## src/rtl/mips_dbg_pkg.sv

```systemverilog
// Shared definitions for the register-file dump unit.
//   dump_state_t : dump sequencer states
//   INDEX_W      : width of the beat index (register number or PC slot)
//   RF_ADDR_W    : register-file read address width
package mips_dbg_pkg;

  typedef enum logic [2:0] {
    ST_IDLE   = 3'd0,
    ST_READ   = 3'd1,
    ST_SEND   = 3'd2,
    ST_PCSEND = 3'd3,
    ST_DONE   = 3'd4
  } dump_state_t;

  localparam int INDEX_W   = 6;
  localparam int RF_ADDR_W = 5;

endpackage

```

## src/rtl/regfile_dump_unit_if.sv

```systemverilog
// Dump beat stream: {index, value} beats with a valid/ready handshake.
//   out_valid : beat available (source -> sink)
//   out_ready : sink accepts beat (sink -> source)
//   out_index : register number, or NUM_REGS for the PC beat
//   out_data  : beat payload
// master = dump unit (source), slave = trace sink / monitor.
interface regfile_dump_unit_if #(
  parameter int DATA_W  = 32,
  parameter int INDEX_W = 6
);

  logic              out_valid;
  logic              out_ready;
  logic [INDEX_W-1:0] out_index;
  logic [DATA_W-1:0]  out_data;

  modport master (
    output out_valid,
    output out_index,
    output out_data,
    input  out_ready
  );

  modport slave (
    input  out_valid,
    input  out_index,
    input  out_data,
    output out_ready
  );

endinterface

```

## src/rtl/halt_detector.sv

```systemverilog
// Stable-PC halt detector.
//   clk, rst_n  : clock, async active-low reset
//   auto_en_i   : enables detection; counter held at 0 while low
//   pc_i        : CPU program counter
//   halt_o      : one-cycle pulse on the HALT_CYCLES-th consecutive cycle
//                 in which pc_i equals its value from the previous cycle
// The counter saturates above the firing value, so a PC that stays put
// fires exactly once; only a PC change (which clears the count) re-arms it.
module halt_detector #(
  parameter int DATA_W      = 32,
  parameter int HALT_CYCLES = 4
) (
  input  logic              clk,
  input  logic              rst_n,
  input  logic              auto_en_i,
  input  logic [DATA_W-1:0] pc_i,
  output logic              halt_o
);

  localparam int CNT_W = $clog2(HALT_CYCLES + 1);

  logic [DATA_W-1:0] pc_prev_q;
  logic [CNT_W-1:0]  cnt_q, cnt_d;
  logic              pc_same;

  assign pc_same = (pc_i == pc_prev_q);

  always_comb begin
    cnt_d = cnt_q;
    if (!auto_en_i || !pc_same) begin
      cnt_d = '0;
    end else if (cnt_q != CNT_W'(HALT_CYCLES)) begin
      cnt_d = cnt_q + CNT_W'(1);
    end
  end

  // cnt_q counts equal cycles already completed; this cycle is the next one.
  assign halt_o = auto_en_i && pc_same && (cnt_q == CNT_W'(HALT_CYCLES - 1));

  always_ff @(posedge clk or negedge rst_n) begin
    if (!rst_n) begin
      pc_prev_q <= '0;
      cnt_q     <= '0;
    end else begin
      pc_prev_q <= pc_i;
      cnt_q     <= cnt_d;
    end
  end

endmodule

```

## src/rtl/regfile_dump_unit.sv

```systemverilog
// End-of-run register-file dump unit for the MIPS core.
// On a start pulse or an auto-detected halt it stalls the CPU, reads the
// register file one entry per beat and streams {index, value} beats, then
// optionally a final beat carrying the PC captured at the trigger.
//   clk, rst_n : clock, async active-low reset
//   start      : one-cycle dump request (ignored while busy)
//   auto_en    : enable stable-PC halt detection
//   pc_in      : CPU program counter
//   rf_addr    : register-file read address (combinational read port)
//   rf_data    : register-file read data for rf_addr
//   cpu_stall  : freezes the CPU during the dump
//   busy       : dump in progress
//   done       : level, set after the last beat is accepted
//   dump       : beat stream (master side)
module regfile_dump_unit
  import mips_dbg_pkg::*;
#(
  parameter int NUM_REGS    = 32,
  parameter int DATA_W      = 32,
  parameter int HALT_CYCLES = 4,
  parameter int DUMP_PC     = 1
) (
  input  logic                 clk,
  input  logic                 rst_n,
  input  logic                 start,
  input  logic                 auto_en,
  input  logic [DATA_W-1:0]    pc_in,
  output logic [RF_ADDR_W-1:0] rf_addr,
  input  logic [DATA_W-1:0]    rf_data,
  output logic                 cpu_stall,
  output logic                 busy,
  output logic                 done,
  regfile_dump_unit_if.master  dump
);

  localparam int                 PC_INDEX = NUM_REGS;
  localparam logic [INDEX_W-1:0] LAST_IDX = INDEX_W'(NUM_REGS - 1);

  dump_state_t        state_q;
  logic [INDEX_W-1:0] idx_q;
  logic [INDEX_W-1:0] index_q;
  logic [DATA_W-1:0]  data_q;
  logic [DATA_W-1:0]  pc_cap_q;
  logic               valid_q;
  logic               busy_q;
  logic               done_q;
  logic               halt;
  logic               trigger;
  logic               accept;

  halt_detector #(
    .DATA_W      (DATA_W),
    .HALT_CYCLES (HALT_CYCLES)
  ) u_halt_detector (
    .clk       (clk),
    .rst_n     (rst_n),
    .auto_en_i (auto_en),
    .pc_i      (pc_in),
    .halt_o    (halt)
  );

  // A simultaneous start and halt collapse into a single trigger.
  assign trigger = start || halt;
  assign accept  = valid_q && dump.out_ready;

  assign rf_addr        = idx_q[RF_ADDR_W-1:0];
  assign cpu_stall      = busy_q;
  assign busy           = busy_q;
  assign done           = done_q;
  assign dump.out_valid = valid_q;
  assign dump.out_index = index_q;
  assign dump.out_data  = data_q;

  always_ff @(posedge clk or negedge rst_n) begin
    if (!rst_n) begin
      state_q  <= ST_IDLE;
      idx_q    <= '0;
      index_q  <= '0;
      data_q   <= '0;
      pc_cap_q <= '0;
      valid_q  <= 1'b0;
      busy_q   <= 1'b0;
      done_q   <= 1'b0;
    end else begin
      unique case (state_q)
        ST_IDLE, ST_DONE: begin
          if (trigger) begin
            pc_cap_q <= pc_in;
            idx_q    <= '0;
            done_q   <= 1'b0;
            busy_q   <= 1'b1;
            state_q  <= ST_READ;
          end
        end

        ST_READ: begin
          data_q  <= rf_data;
          index_q <= idx_q;
          valid_q <= 1'b1;
          state_q <= ST_SEND;
        end

        ST_SEND: begin
          if (accept) begin
            valid_q <= 1'b0;
            if (idx_q < LAST_IDX) begin
              idx_q   <= idx_q + INDEX_W'(1);
              state_q <= ST_READ;
            end else if (DUMP_PC != 0) begin
              // PC beat is loaded directly; no read cycle is needed for it.
              data_q  <= pc_cap_q;
              index_q <= INDEX_W'(PC_INDEX);
              valid_q <= 1'b1;
              state_q <= ST_PCSEND;
            end else begin
              busy_q  <= 1'b0;
              done_q  <= 1'b1;
              state_q <= ST_DONE;
            end
          end
        end

        ST_PCSEND: begin
          if (accept) begin
            valid_q <= 1'b0;
            busy_q  <= 1'b0;
            done_q  <= 1'b1;
            state_q <= ST_DONE;
          end
        end

        default: begin
          valid_q <= 1'b0;
          busy_q  <= 1'b0;
          state_q <= ST_IDLE;
        end
      endcase
    end
  end

endmodule
```

## src/flat_wrapper.sv

```systemverilog
// flat-port wrapper written by rule: the top's interface ports become plain ports
module regfile_dump_unit_flat import mips_dbg_pkg::*;
#(
  parameter int NUM_REGS    = 32,
  parameter int DATA_W      = 32,
  parameter int HALT_CYCLES = 4,
  parameter int DUMP_PC     = 1
)
  (clk, rst_n, start, auto_en, pc_in, rf_addr, rf_data, cpu_stall, busy, done, dump_out_valid, dump_out_index, dump_out_data, dump_out_ready);
  regfile_dump_unit_if #(.DATA_W(DATA_W)) dump_i ();
  input  logic clk;
  input  logic rst_n;
  input  logic start;
  input  logic auto_en;
  input  logic [DATA_W-1:0] pc_in;
  output logic [RF_ADDR_W-1:0] rf_addr;
  input  logic [DATA_W-1:0] rf_data;
  output logic cpu_stall;
  output logic busy;
  output logic done;
  output wire logic [$bits(dump_i.out_valid)-1:0] dump_out_valid;
  output wire logic [$bits(dump_i.out_index)-1:0] dump_out_index;
  output wire logic [$bits(dump_i.out_data)-1:0] dump_out_data;
  input wire logic [$bits(dump_i.out_ready)-1:0] dump_out_ready;
  assign dump_out_valid = dump_i.out_valid;
  assign dump_out_index = dump_i.out_index;
  assign dump_out_data = dump_i.out_data;
  assign dump_i.out_ready = dump_out_ready;
  regfile_dump_unit #(.NUM_REGS(NUM_REGS), .DATA_W(DATA_W), .HALT_CYCLES(HALT_CYCLES), .DUMP_PC(DUMP_PC)) u_core (.clk(clk), .rst_n(rst_n), .start(start), .auto_en(auto_en), .pc_in(pc_in), .rf_addr(rf_addr), .rf_data(rf_data), .cpu_stall(cpu_stall), .busy(busy), .done(done), .dump(dump_i));
endmodule
```

## config.mk

```make
export PLATFORM = asap7
export DESIGN_NAME = regfile_dump_unit_flat
export DESIGN_NICKNAME = d
export VERILOG_FILES = /design/src/rtl/mips_dbg_pkg.sv /design/src/rtl/regfile_dump_unit_if.sv /design/src/rtl/halt_detector.sv /design/src/rtl/regfile_dump_unit.sv /design/src/flat_wrapper.sv
export SDC_FILE = /design/constraint.sdc
export NUM_CORES = 1
export LEC_CHECK = 0
export BUFFER_PORTS_ARGS = -buffer_cell BUFx2_ASAP7_75t_R
export CAP_MARGIN = 10
export CORE_ASPECT_RATIO = 1.25
export CORE_MARGIN = 1.5
export CORE_UTILIZATION = 61
export CORNER = TC
export DETAILED_ROUTE_END_ITERATION = 12
export GPL_ROUTABILITY_DRIVEN = 0
export HOLD_SLACK_MARGIN = 8.0
export PLACE_DENSITY = 0.93
export SKIP_LAST_GASP = 1
export SLEW_MARGIN = 30
export SYNTH_ARGS = -nofsm -noshare
export SYNTH_HDL_FRONTEND = slang
export SYNTH_SLANG_ARGS = --single-unit
```

## constraint.sdc

```tcl
# times in ps, capacitances in fF
create_clock -name clk -period 800 [get_ports clk]
set_input_delay 120 -clock clk [delete_from_list [all_inputs] [get_ports clk]]
set_output_delay 120 -clock clk [all_outputs]
set_load 1 [all_outputs]
```

# After elaboration in Yosys (flattened, before gate mapping)
# Index checks and enable logic that the tools add are counted.
# totals
inputBits	69
out_inout_bits	47
reg_bits	117
# classes
reduce_logical	21
mux	26
magnitude_cmp	1
add_sub_neg	2
n_eq_ne	12
bitwise_logic	2
# op_table
op	count
32-bit 2-to-1 mux	2
32-bit case mux with 2 select lines	1
32-bit == test	1
6-bit 2-to-1 mux	5
6-bit case mux with 2 select lines	2
3-bit 2-to-1 mux	5
3-bit AND reduction	5
3-bit case mux with 4 select lines	1
3-bit by 2-bit == test with 1-bit output (second input constant)	3
2-bit by 1-bit inequality test with 1-bit output (second input constant)	4
2-bit nonzero test	4
6-bit by 1-bit adder with 6-bit output (second input constant)	1
6-bit by 5-bit less-than comparator with 1-bit output (second input constant)	1
1-bit 2-to-1 mux	6
1-bit case mux with 4 select lines	1
4-bit AND reduction	1
2-bit OR reduction	2
3-bit by 1-bit adder with 3-bit output (second input constant)	1
3-bit by 1-bit == test with 1-bit output (second input constant)	1
3-bit == test (second input constant)	1
1-bit logical AND	3
3-bit zero test	1
3-bit inequality test (second input constant)	1
1-bit case mux with 3 select lines	1
7 further kinds	10

# Depth between registers and ports, before layout
# Gate-level depths: netlist of the first run.
# depth
word_depth	6
depth_mapped	8
mapped_depth_nobuf	6

# By module
# Synthesis of the first run repeated with hierarchy kept, for this count alone.
# unflattened
hier_cells	516
area_unflattened_um2	81.619
# by_module_without_submodules
mod	cells_each	area_each_um2	instances	seq_area_each_um2
regfile_dump_unit	420	60.799	1	31.085
halt_detector	96	20.820	1	13.268

# Worst setup path before layout of the first run
# No wires, ideal clock.
# synth_timing
path_type	input to register
startpoint	in pc_in[7]
endpoint	reg u_core.pc_cap_q[22]
stages	7
setup_ps	18.7
n_path_buf	1
t_arrival_ps	334.5
slack_ps	446.8
cell_sequence	OA22x2 > AND5x1 > AND4x1 > AO31x2 > AND2x4 > BUFx6f > AO21x2
# synth_between
elab_chain_cells	5
# synth_rtl
item	line_no	rtl
from (decl)	flat_wrapper.sv:15	input logic [DATA_W-1:0] pc_in;
32-bit == test	halt_detector.sv:26	assign pc_same = (pc_i == pc_prev_q);
1-bit logical AND (2 in a row)	halt_detector.sv:38	assign halt_o = auto_en_i && pc_same && (cnt_q == CNT_W'(HALT_CYCLES - 1));
1-bit logical OR	regfile_dump_unit.sv:63	assign trigger = start || halt;
2-bit AND reduction (no line)	n/a	
to (signal assigned)	regfile_dump_unit.sv:88	pc_cap_q <= pc_in;
to (decl)	regfile_dump_unit.sv:43	logic [DATA_W-1:0] pc_cap_q;
# Every way passes these cells.
# A chain may end at the register's enable or synchronous reset.

# Worst setup path after layout of the first run
# layout_timing
startpoint	reg u_core.u_halt_detector.pc_prev_q[14]
endpoint	reg u_core.pc_cap_q[22]
# layout_between
elab_chain_cells	5
# layout_rtl
item	line_no	rtl
from (decl)	halt_detector.sv:22	logic [DATA_W-1:0] pc_prev_q;
from (signal assigned)	halt_detector.sv:45	pc_prev_q <= pc_i;
32-bit == test	halt_detector.sv:26	
1-bit logical AND (2 in a row)	halt_detector.sv:38	
1-bit logical OR	regfile_dump_unit.sv:63	
2-bit AND reduction (no line)	n/a	
# Every way passes these cells.

==> results of run 1 <==
-- per-layer routing --
layer,share of wire,up-vias
M3,0.52,500
M1,-,1928
M7,0,-
M5,0.044,0
M4,0.12,79
M6,0,0
M2,0.31,3037
-- area by class of cell --
| cell class | count | share of cell area |
|---|---|---|
| multi-input combinational | 268 | 0.301 |
| sequential | 117 | 0.446 |
| timing repair buffer | 122 | 0.0989 |
| clock inverter | 1 | 0.000733 |
| clock buffer | 30 | 0.0522 |
| inverter | 51 | 0.0224 |
| tap | 92 | 0.0270 |
| tie | 117 | 0.0515 |
-- metrics by stage --
stage | total power, mW | hold slack, ps | cell area, µm² | setup WS [ps]
2_1_floorplan | 0.552 | 56.0 | 84.4 | 447
3_3_place_gp | 0.598 | 57.6 | 93.0 | 332
3_5_place_dp | 0.607 | 58.6 | 93.0 | 320
4_1_cts | 0.801 | 41.0 | 98.2 | 393
5_1_grt | 0.837 | 33.2 | 99.4 | 379
6_report | 0.811 | 38.2 | 99.4 | 380
-- sequential cells by signal (all words and copies together) (netlist names) --
name                              flops
u_core.pc_cap_q                      32
u_core.state_q                        3
u_core.dump.out_index                 6
u_core.dump.out_data                 32
u_core.busy                           1
u_core.dump.out_valid                 1
u_core.idx_q                          6
u_core.u_halt_detector.cnt_q          3
u_core.u_halt_detector.pc_prev_q     32
u_core.done                           1
-- worst register-to-register path, stage by stage, from the launching register on --
cell	delay [ps]
DFFASRHQNx1	63
OA22x2	28
AND5x1	41
AND4x1	42
AO31x2	104
AND2x4	78
AO21x2	43
-- kinds of logic (layout without fill, tap and decap cells) --
kind of cell	count (synthesis)	count (layout)	synth area share
flip-flops	117	117	0.559
other	1	117	0.000551
buffers and inverters	83	204	0.0634
AND/OR/NAND/NOR	79	79	0.0906
XOR/XNOR	21	21	0.0424
AO/OA/AOI/OAI	168	168	0.244
-- Yosys cell counts (all sizes together) --
| cell | instances |
|---|---|
| NAND2 | 40 |
| AND4 | 8 |
| TIEHI | 1 |
| OR3 | 8 |
| AND5 | 2 |
| AO21 | 36 |
| AO22 | 5 |
| AO31 | 1 |
| OR2 | 2 |
| AOI21 | 66 |
| AND3 | 4 |
| AND2 | 8 |
| BUF | 32 |
| OA22 | 4 |
| DFFASRHQN | 117 |
| OA21 | 8 |
| OAI21 | 4 |
| OA211 | 37 |
| OR4 | 3 |
| XOR2 | 21 |
| AOI22 | 7 |
| INV | 51 |
| NOR2 | 4 |
-- worst min-delay path by stage --
stage / from / to / cells after the start
after floorplan: u_core.done / u_core.done / 1
after global placement: u_core.dump.out_data[28] / u_core.dump.out_data[28] / 1
after detailed placement: u_core.dump.out_data[26] / u_core.dump.out_data[26] / 1
after CTS: pc_in[8] / u_core.u_halt_detector.pc_prev_q[8] / 1
after global routing: rst_n / u_core.u_halt_detector.pc_prev_q[15] / 1
final: rst_n / u_core.u_halt_detector.pc_prev_q[8] / 1
-- report_power, final --
group	leakage, nW	internal, mW	switching (mW)
logic	36.7	0.150	0.168
registers	20.6	0.247	0.0509
clock network	7.49	0.129	0.0657
==> qor.txt, run 1 <==
Vias in the first global route -> 5,071
Synth Cell Area -> 79.3 µm²
Routed wire per std cell -> 2.16 µm
RSZ-0062 raised after global routing -> no
Post-Layout Cell Count -> 798
Gr ovfl total -> 0
Mapped Avg Cell Area -> 0.169 µm²
Overall Global Routing Usage -> 0.0999
Via Count -> 5,544
Synth area leaders -> DFFASRHQNx1 56%, AOI21x1 9.7%, OA211x2 5.4%, NAND2x1 4.4%, XOR2x2 4.2%
Top-level I/O count -> 116
Skew-Pair Late Insertion Delay -> 83 ps
Register-to-register setup slack -> 380 ps
Worst slew pin tran -> 201 ps
CP max stage cell -> AO31x2
CTS max path bufs -> 2
Critical-path maximum fanout -> 36
Fmax -> 2.38 GHz
First-pass GRT wire length -> 2670 µm
RR Startpoint -> u_core.u_halt_detector.pc_prev_q[14]
GR Util M4 -> 0.0352
Fin util -> 0.788
Normalized max-slew margin -> 0.372
Crit path cell chain -> OA22x2, AND5x1, AND4x1, AO31x2, AND2x4, AO21x2
Minimum clock period -> 420 ps
Fill count -> 514
M3 WL -> 901 µm
Share of layout cells above drive strength 1 -> 0.373
CP max stage delay -> 104 ps
M3 Use GR -> 0.206
Worst Reg-to-Reg Cells -> 6
Layout overhead on the synthesized area -> 25.3%
Post-synth top area share -> 0.559
Worst endpoint required time -> 862 ps
Top delay family on crit path -> compound AO/OA/AOI/OAI gates
Hold Vio Cnt, Final -> 0
Yosys cell types -> 29
Leading area contributor after synthesis -> DFFASRHQNx1
Die Area -> 208 µm²
Core Footprint -> 126 µm²
# Post-CTS Setup Buffers -> 0
Die span in y -> 15.8 µm
# Max-Cap Violations -> 0
HPWL after DPL -> 1250 µm
Cts repair resizes -> 0
Largest net degree at the start of global routing -> 72
Port Buffer Count -> 115
Critical Path Sink Type -> flip-flop
Vias per cell -> 6.95
Crit path depth -> 6
Critical Path Start -> u_core.u_halt_detector.pc_prev_q[14]
H-Tree Depth -> 4
Crit path DAT -> 482 ps
Final net count -> 763
Wire length on M2 -> 541 µm
M2 GRT Util -> 0.213
Routed WL -> 1730 µm
Root buffer cell -> BUFx4
Post-Syn Instances -> 469
Hold_buf cts -> 0
Setup violations, final -> 0
Wire length on M4 -> 206 µm
Multi-input logic area -> 29.9 µm²
Hold Crit Class -> in2async
Worst R2R End -> u_core.pc_cap_q[22]
Clk slew on worst S/H paths -> 14 ps
Most common cell after layout, fill and taps aside -> BUFx2
Synth warnings -> 1
Cts bufs inserted -> 17
N_diodes -> 0
# placed instances -> 763
FP Rows -> 46
End point of the critical path -> u_core.pc_cap_q[22]
Die W -> 13.2 µm
CTS tree -> built
Part of the Yosys area used for sequential elements -> 0.559
Effective utilization at floorplan -> 0.629
Post-route DRC -> 0
Iter 0 DRT Violations -> 150
Max-slew violations -> 0
Commonest non-fill, non-tap cells in the layout -> 119 x BUFx2, 117 x DFFASRHQNx1, 117 x TIEHIx1
Leak -> 64.8 nW
Status -> finished clean
Setup tns final -> 0 ps
Gr busiest metal -> M2
Worst Setup Path Type -> reg2reg
Antenna Nets Post-Route -> 0
Startpoint Class -> flip-flop
PwrDens -> 8150 mW/mm²
Clock sinks -> 117
Register area -> 44.4 µm²
Crit path buf inv count -> 0
Number of synthesized register bits -> 117
Final Cycle Share -> 0.526
Skew final -> 6.59 ps
Peak VDD IR -> 3.02 mV
Detailed Routing Iterations Pass 1 -> 4
(Power assumes the default switching activity.)
==> run 2, diff against run 1 <==
Settings changed: ABC_AREA from default to 1, CORE_UTILIZATION 61 to 57, PLACE_DENSITY 0.93 to 0.88.
Clock period 800 ps to 420 ps, I/O delays scaled along.
==> qor.txt, run 2 <==
Worst Reg-to-Reg Cells -> 9 (+3)
Synth area leaders -> DFFASRHQNx1 53%, NAND2x1 8.2%, AOI211x1 6.7%, NOR2x1 5.8%, OA21x2 4.0%
Normalized max-slew margin -> 0.477 (+0.105)
Effective utilization at floorplan -> 0.588 (-0.0412)
Die Area -> 230 µm² (+10%)
Critical Path Sink Type -> flip-flop
H-Tree Depth -> 4 (unchanged)
Layout overhead on the synthesized area -> 28.3%
Post-synth top area share -> 0.528 (-0.0311)
M3 WL -> 961 µm (+6.7%)
Switch share -> 0.350 (-0.00119)
Fill count -> 624 (+21%)
Synth async-reset ratio -> 1.00 (unchanged)
CTS max path bufs -> 2 (unchanged)
Share of layout cells above drive strength 1 -> 0.338 (-0.0347)
Leak -> 68.1 nW (+5.2%)
HPWL after DPL -> 1240 µm (-0.84%)
Critical-path maximum fanout -> 28 (-22%)
Via Count -> 5,712 (+3.0%)
PwrDens -> 13,600 mW/mm² (+67%)
Routed WL -> 1740 µm (+0.93%)
Mapped Avg Cell Area -> 0.162 µm² (-4.5%)
Vias per cell -> 6.20 (-11%)
Final net count -> 879 (+15%)
Synth top cells by count -> 117 x DFFASRHQNx1, 79 x NAND2x1, 58 x INVx1
Commonest non-fill, non-tap cells in the layout -> 187 x BUFx2, 117 x DFFASRHQNx1, 117 x TIEHIx1
Startpoint Class -> flip-flop
Dpl ws -> 73.9 ps (-246 ps)
Clk slew on worst S/H paths -> 14 ps (about the same)
Post-route DRC -> 0 (unchanged)
Flop pwr share -> 0.355 (-0.013)
Minimum clock period -> 347 ps (-73.9 ps)
N_diodes -> 0 (unchanged)
Worst setup margin -> 73.4 ps (-306 ps)
FP Rows -> 49 (+6.5%)
Crit path cell chain -> NOR2x2, NAND2x1, NOR2x1, AO21x1, NAND2x1, AO21x2, BUFx6f, AOI211x1, AO21x1
Worst Setup Path Type -> reg2reg
Synth warnings -> 1 (unchanged)
# placed instances -> 824 (+8.0%)
Worst endpoint required time -> 493 ps (-368 ps)
Synth Cell Area -> 84.0 µm² (+5.9%)
Peak VDD IR -> 8.62 mV (+190%)
Status -> finished clean
Combinational share of power -> 0.388 (-0.004)
Hold_ws -> 16.3 ps (-21.9 ps)
Most common cell after layout, fill and taps aside -> BUFx2
Yosys cell types -> 31 (+6.9%)
Hold Crit Class -> in2async
Clock sinks -> 117 (unchanged)
P_sw -> 513 µW (+80%)
Die span in y -> 16.6 µm (+5.2%)
Post-Syn Instances -> 520 (+11%)
Internal Power -> 951 µW (+81%)
Number of synthesized register bits -> 117 (unchanged)
Port Buffer Count -> 115 (unchanged)
Largest net degree at the start of global routing -> 68 (-5.6%)
Vias in the first global route -> 5,619 (+11%)
Fmax -> 2.89 GHz (+21%)
Iter 0 DRT Violations -> 126 (-16%)
Part of the Yosys area used for sequential elements -> 0.528 (-0.0311)
Skew final -> 5.29 ps (-1.31 ps)
Setup tns final -> 0 ps (unchanged)
CP max stage delay -> 76 ps (-28 ps)
Top layer in use -> M5
Detailed Routing Iterations Pass 1 -> 3 (-1)
Post-Layout Cell Count -> 921 (+15%)
Routed wire per std cell -> 1.89 µm (-13%)
Die W -> 13.9 µm (+5.0%)
Crit path DAT -> 420 ps (-62 ps)
First-pass GRT wire length -> 2830 µm (+5.8%)
Dominant synthesized flop cell -> DFFASRHQNx1
RSZ-0062 raised after global routing -> no
RR Startpoint -> u_core.idx_q[0]
CP max stage cell -> DFFASRHQNx1
Skew-Pair Late Insertion Delay -> 81 ps (-2 ps)
Clk pwr share -> 0.257 (+0.017)
CTS tree -> built
Max-slew violations -> 0 (unchanged)
Overall Global Routing Usage -> 0.0937 (-0.00623)
# Max-Cap Violations -> 0 (unchanged)
Top-level I/O count -> 116 (unchanged)
Gr ovfl total -> 0 (unchanged)
Worst R2R End -> u_core.dump.out_data[30]
Wire length on M2 -> 548 µm (+1.3%)
Cts bufs inserted -> 17 (unchanged)
Most common cell in the netlist -> DFFASRHQNx1
Antenna Nets Post-Route -> 0 (unchanged)
Wire length on M4 -> 159 µm (-23%)
Worst slew pin tran -> 167 ps (-33.5 ps)
Setup violations, final -> 0 (unchanged)
Root buffer cell -> BUFx4
Hold Vio Cnt, Final -> 0 (unchanged)
Register-to-register setup slack -> 73 ps (-306 ps)
Leading area contributor after synthesis -> DFFASRHQNx1
Core Footprint -> 143 µm² (+13%)
Final Cycle Share -> 0.825 (+0.300)
run 2: changes by cell type after synthesis, sizes merged, moves of 8 or more:
cell / before / now
AND4: 8 / 0
AOI21: 66 / 1
AOI211: 0 / 32
INV: 51 / 62
NAND2: 40 / 82
NOR2: 4 / 59
OA21: 8 / 33
OA211: 37 / 1
OAI21: 4 / 14
XNOR2: 0 / 9
XOR2: 21 / 7
run 2: per-layer routing:
metal,vias to the layer above,track usage
M3,390,0.210
M2,3114,0.188
M6,0,0
M7,-,0
M4,94,0.0289
M1,2114,-
M5,0,0.0275
run 2: metrics by stage:
step | utilization | instance area [µm²] | power (mW)
6_report | 0.754 | 108 | 1.46
3_5_place_dp | 0.684 | 97.7 | 1.08
4_1_cts | 0.752 | 107 | 1.47
2_1_floorplan | - | 89.1 | 0.991
5_1_grt | 0.754 | 108 | 1.51
3_3_place_gp | 0.684 | 97.7 | 1.07
run 2: logic make-up (layout without fill, tap and decap cells):
family / after synthesis / after routing / synth area share
buffers and inverters: 93 / 280 / 0.0744
other: 1 / 117 / 0.000521
DFF: 117 / 117 / 0.528
AOI/OAI and AO/OA: 131 / 131 / 0.189
xor gates and xnor gates: 16 / 16 / 0.0321
and+or+nand+nor: 162 / 162 / 0.176
run 2: area by class of cell:
cell class | instances | area [µm²] | share of cell area
clock buffer | 32 | 5.32 | 0.0494
inverter | 62 | 2.77 | 0.0257
multi-input combinational | 309 | 33.4 | 0.310
sequential | 117 | 44.4 | 0.411
tap | 98 | 2.86 | 0.0265
tie | 117 | 5.12 | 0.0475
timing repair buffer | 186 | 14.0 | 0.130
run 2: timing repair:
| action | 4_1_cts | 5_1_grt |
|---|---|---|
| hold buffers | 60 | 5 |
| hold endpoints to repair | 39 | 5 |
| setup buffers | 0 | 0 |
| gates resized for setup | 0 | 0 |
run 2: worst max-delay path by stage:
stage	from	to	slack, ps	cells after the start
floorplan	u_core.u_halt_detector.pc_prev_q[3]	u_core.pc_cap_q[10]	128	12
global placement	pc_in[30]	u_core.pc_cap_q[6]	80	11
detailed placement	pc_in[14]	u_core.pc_cap_q[7]	74	12
CTS	u_core.idx_q[0]	u_core.dump.out_data[30]	79	9
global route	u_core.idx_q[0]	u_core.dump.out_data[22]	63	9
finish	u_core.idx_q[0]	u_core.dump.out_data[30]	73	9
run 2: worst max-delay path: cells and delay by family, from the launching register on:
kind                   cells  cell delay (ps)
AOI/OAI and AO/OA          4              132
buffers and inverters      1               43
DFF                        1               76
and+or+nand+nor            4               76
run 2: power groups by stage:
stage | clock (mW) | sequential, mW | combinational, mW
2_1_floorplan | 0 | 0.512 | 0.479
3_3_place_gp | 0 | 0.523 | 0.545
3_5_place_dp | 0 | 0.524 | 0.555
4_1_cts | 0.377 | 0.519 | 0.568
5_1_grt | 0.389 | 0.525 | 0.599
6_report | 0.376 | 0.520 | 0.568
==> run 3, diff against run 2 <==
Clock period 420 ps to 330 ps, I/O delays scaled along.
==> qor.txt, run 3 (same netlist as run 2, synthesis figures left out) <==
RSZ-0062 raised after global routing -> yes
Worst endpoint required time -> 392 ps (-101 ps)
Critical Path Sink Type -> flip-flop
Startpoint Class -> flip-flop
Top-level I/O count -> 116 (unchanged)
Status -> finished clean
Fmax -> 3.12 GHz (+8.2%)
Iter 0 DRT Violations -> 147 (+17%)
Routed wire per std cell -> 1.96 µm (+3.3%)
Root buffer cell -> BUFx4
Wire length on M4 -> 168 µm (+5.7%)
Layout overhead on the synthesized area -> 34.1%
N_diodes -> 0 (unchanged)
Via Count -> 6,106 (+6.9%)
Leak -> 74.0 nW (+8.6%)
Post-route DRC -> 0 (unchanged)
Normalized max-slew margin -> 0.390 (-0.0871)
Wire length on M2 -> 592 µm (+8.0%)
Antenna Nets Post-Route -> 0 (unchanged)
Die Area -> 230 µm² (unchanged)
Cts bufs inserted -> 17 (unchanged)
Hold path start -> rf_data[4]
Detailed Routing Iterations Pass 1 -> 4 (+1)
Setup violations, final -> 0 (unchanged)
Most common cell after layout, fill and taps aside -> BUFx2
Worst R2R End -> u_core.pc_cap_q[1]
Clk slew on worst S/H paths -> 14 ps (about the same)
Port Buffer Count -> 115 (unchanged)
Hold Vio Cnt, Final -> 0 (unchanged)
Peak VDD IR -> 14.4 mV (+67%)
Clock sinks -> 117 (unchanged)
Gr ovfl total -> 0 (unchanged)
Worst Reg-to-Reg Cells -> 11 (+2)
Worst hold path depth -> 4
Overall Global Routing Usage -> 0.102 (+0.00790)
PwrDens -> 17,000 mW/mm² (+25%)
CTS tree -> built
M3 WL -> 1060 µm (+11%)
Worst Setup Path Type -> reg2reg
Final net count -> 939 (+6.8%)
Effective utilization at floorplan -> 0.588 (unchanged)
Vias in the first global route -> 5,943 (+5.8%)
Final Cycle Share -> 0.971 (+0.146)
Routed WL -> 1920 µm (+10%)
Register-to-register setup slack -> 10 ps (-64 ps)
CTS max path bufs -> 2 (unchanged)
Skew-Pair Late Insertion Delay -> 83 ps (about the same)
HPWL after DPL -> 1310 µm (+5.3%)
Crit path DAT -> 382 ps (-37 ps)
H-Tree Depth -> 4 (unchanged)
RR Startpoint -> u_core.u_halt_detector.pc_prev_q[22]
Critical-path maximum fanout -> 16 (-43%)
Pwr Total -> 1.92 mW (+31%)
Skew final -> 5.86 ps (+0.578 ps)
Vias per cell -> 6.22 (+0.36%)
Hold EP -> u_core.dump.out_data[4]
Share of layout cells above drive strength 1 -> 0.383 (+0.0450)
Die span in y -> 16.6 µm (unchanged)
Commonest non-fill, non-tap cells in the layout -> 226 x BUFx2, 117 x DFFASRHQNx1, 117 x TIEHIx1
FP Rows -> 49 (unchanged)
Worst slew pin tran -> 195 ps (+27.9 ps)
Minimum clock period -> 320 ps (-26.1 ps)
Die W -> 13.9 µm (unchanged)
First-pass GRT wire length -> 3020 µm (+6.9%)
# Max-Cap Violations -> 0 (unchanged)
Hold_ws -> 10.3 ps (-6.03 ps)
Largest net degree at the start of global routing -> 68 (unchanged)
Max-slew violations -> 0 (unchanged)
Core Footprint -> 143 µm² (unchanged)
Hold Crit Class -> in2reg
## run 3: cell types whose count changed in the layout (fill, tap and decap cells not counted), moves of 2 or more
| cell | delta |
|---|---|
| INVx3 | +5 |
| BUFx2 | +39 |
| BUFx10 | -4 |
| BUFx3 | +13 |
| BUFx8 | +3 |
| BUFx6f | +2 |
## run 3: worst max-delay path: stages (launching register included)
cell and delay, ps:
DFFASRHQNx1 68, NAND2x1 24, OAI21x1 15, NOR2x1 13, NAND2x1 11, NOR2x1 13, NAND3x1 16, OAI21x1 32
NAND2x2 28, BUFx6f 33, NAND2x1 16, OA21x2 25
## run 3: power by group
group	total, mW	switching [mW]	internal (mW)
Clock	0.470	0.171	0.299
Combinational	0.787	0.422	0.365
Sequential	0.659	0.0856	0.574
Total	1.92	0.679	1.24
## run 3: routing by layer
layer | vias to the layer above | global-route usage | share of wire
M6 | 0 | 0 | 0
M2 | 3356 | 0.200 | 0.31
M7 | - | 0 | 0
M1 | 2235 | - | -
M4 | 94 | 0.0272 | 0.088
M5 | 0 | 0.0340 | 0.048
M3 | 421 | 0.231 | 0.55
## run 3: per-stage QoR
| stage | util | cell area, µm² | setup slack, ps | cells | setup TNS (ps) |
|---|---|---|---|---|---|
| 5_1_grt | 0.789 | 113 | -2.30 | 981 | -5.57 |
| 2_1_floorplan | - | 89.1 | 38.4 | 636 | 0 |
| 4_1_cts | 0.782 | 112 | 0.889 | 969 | 0 |
| 3_5_place_dp | 0.691 | 98.8 | 7.04 | 832 | 0 |
| 3_3_place_gp | 0.691 | 98.8 | 14.1 | 832 | 0 |
| 6_report | 0.789 | 113 | 9.53 | 981 | 0 |
## run 3: how the worst max path moves through the flow
stage	startpoint	to	cells past startpoint
final	u_core.u_halt_detector.pc_prev_q[22]	u_core.pc_cap_q[1]	11
after global routing	u_core.u_halt_detector.pc_prev_q[22]	u_core.pc_cap_q[1]	11
after CTS	u_core.u_halt_detector.pc_prev_q[22]	u_core.pc_cap_q[8]	11
after detailed placement	pc_in[9]	u_core.pc_cap_q[8]	12
after global placement	pc_in[3]	u_core.pc_cap_q[8]	12
after floorplan	u_core.u_halt_detector.pc_prev_q[3]	u_core.pc_cap_q[10]	12
## run 3: what timing repair did
item                       4_1_cts  5_1_grt
setup endpoints to repair        0       31
hold buffers                   105        5
hold endpoints to repair       134        5
setup buffers                    0        7
gates resized for setup          0        0
## run 3: cell type report
cell class	count	area, µm²
clock buffer	26	4.80
multi-input combinational	309	33.4
tap	98	2.86
sequential	117	44.4
tie	117	5.12
timing repair buffer	246	19.0
clock inverter	6	0.452
inverter	62	2.77
fill	584	30.2
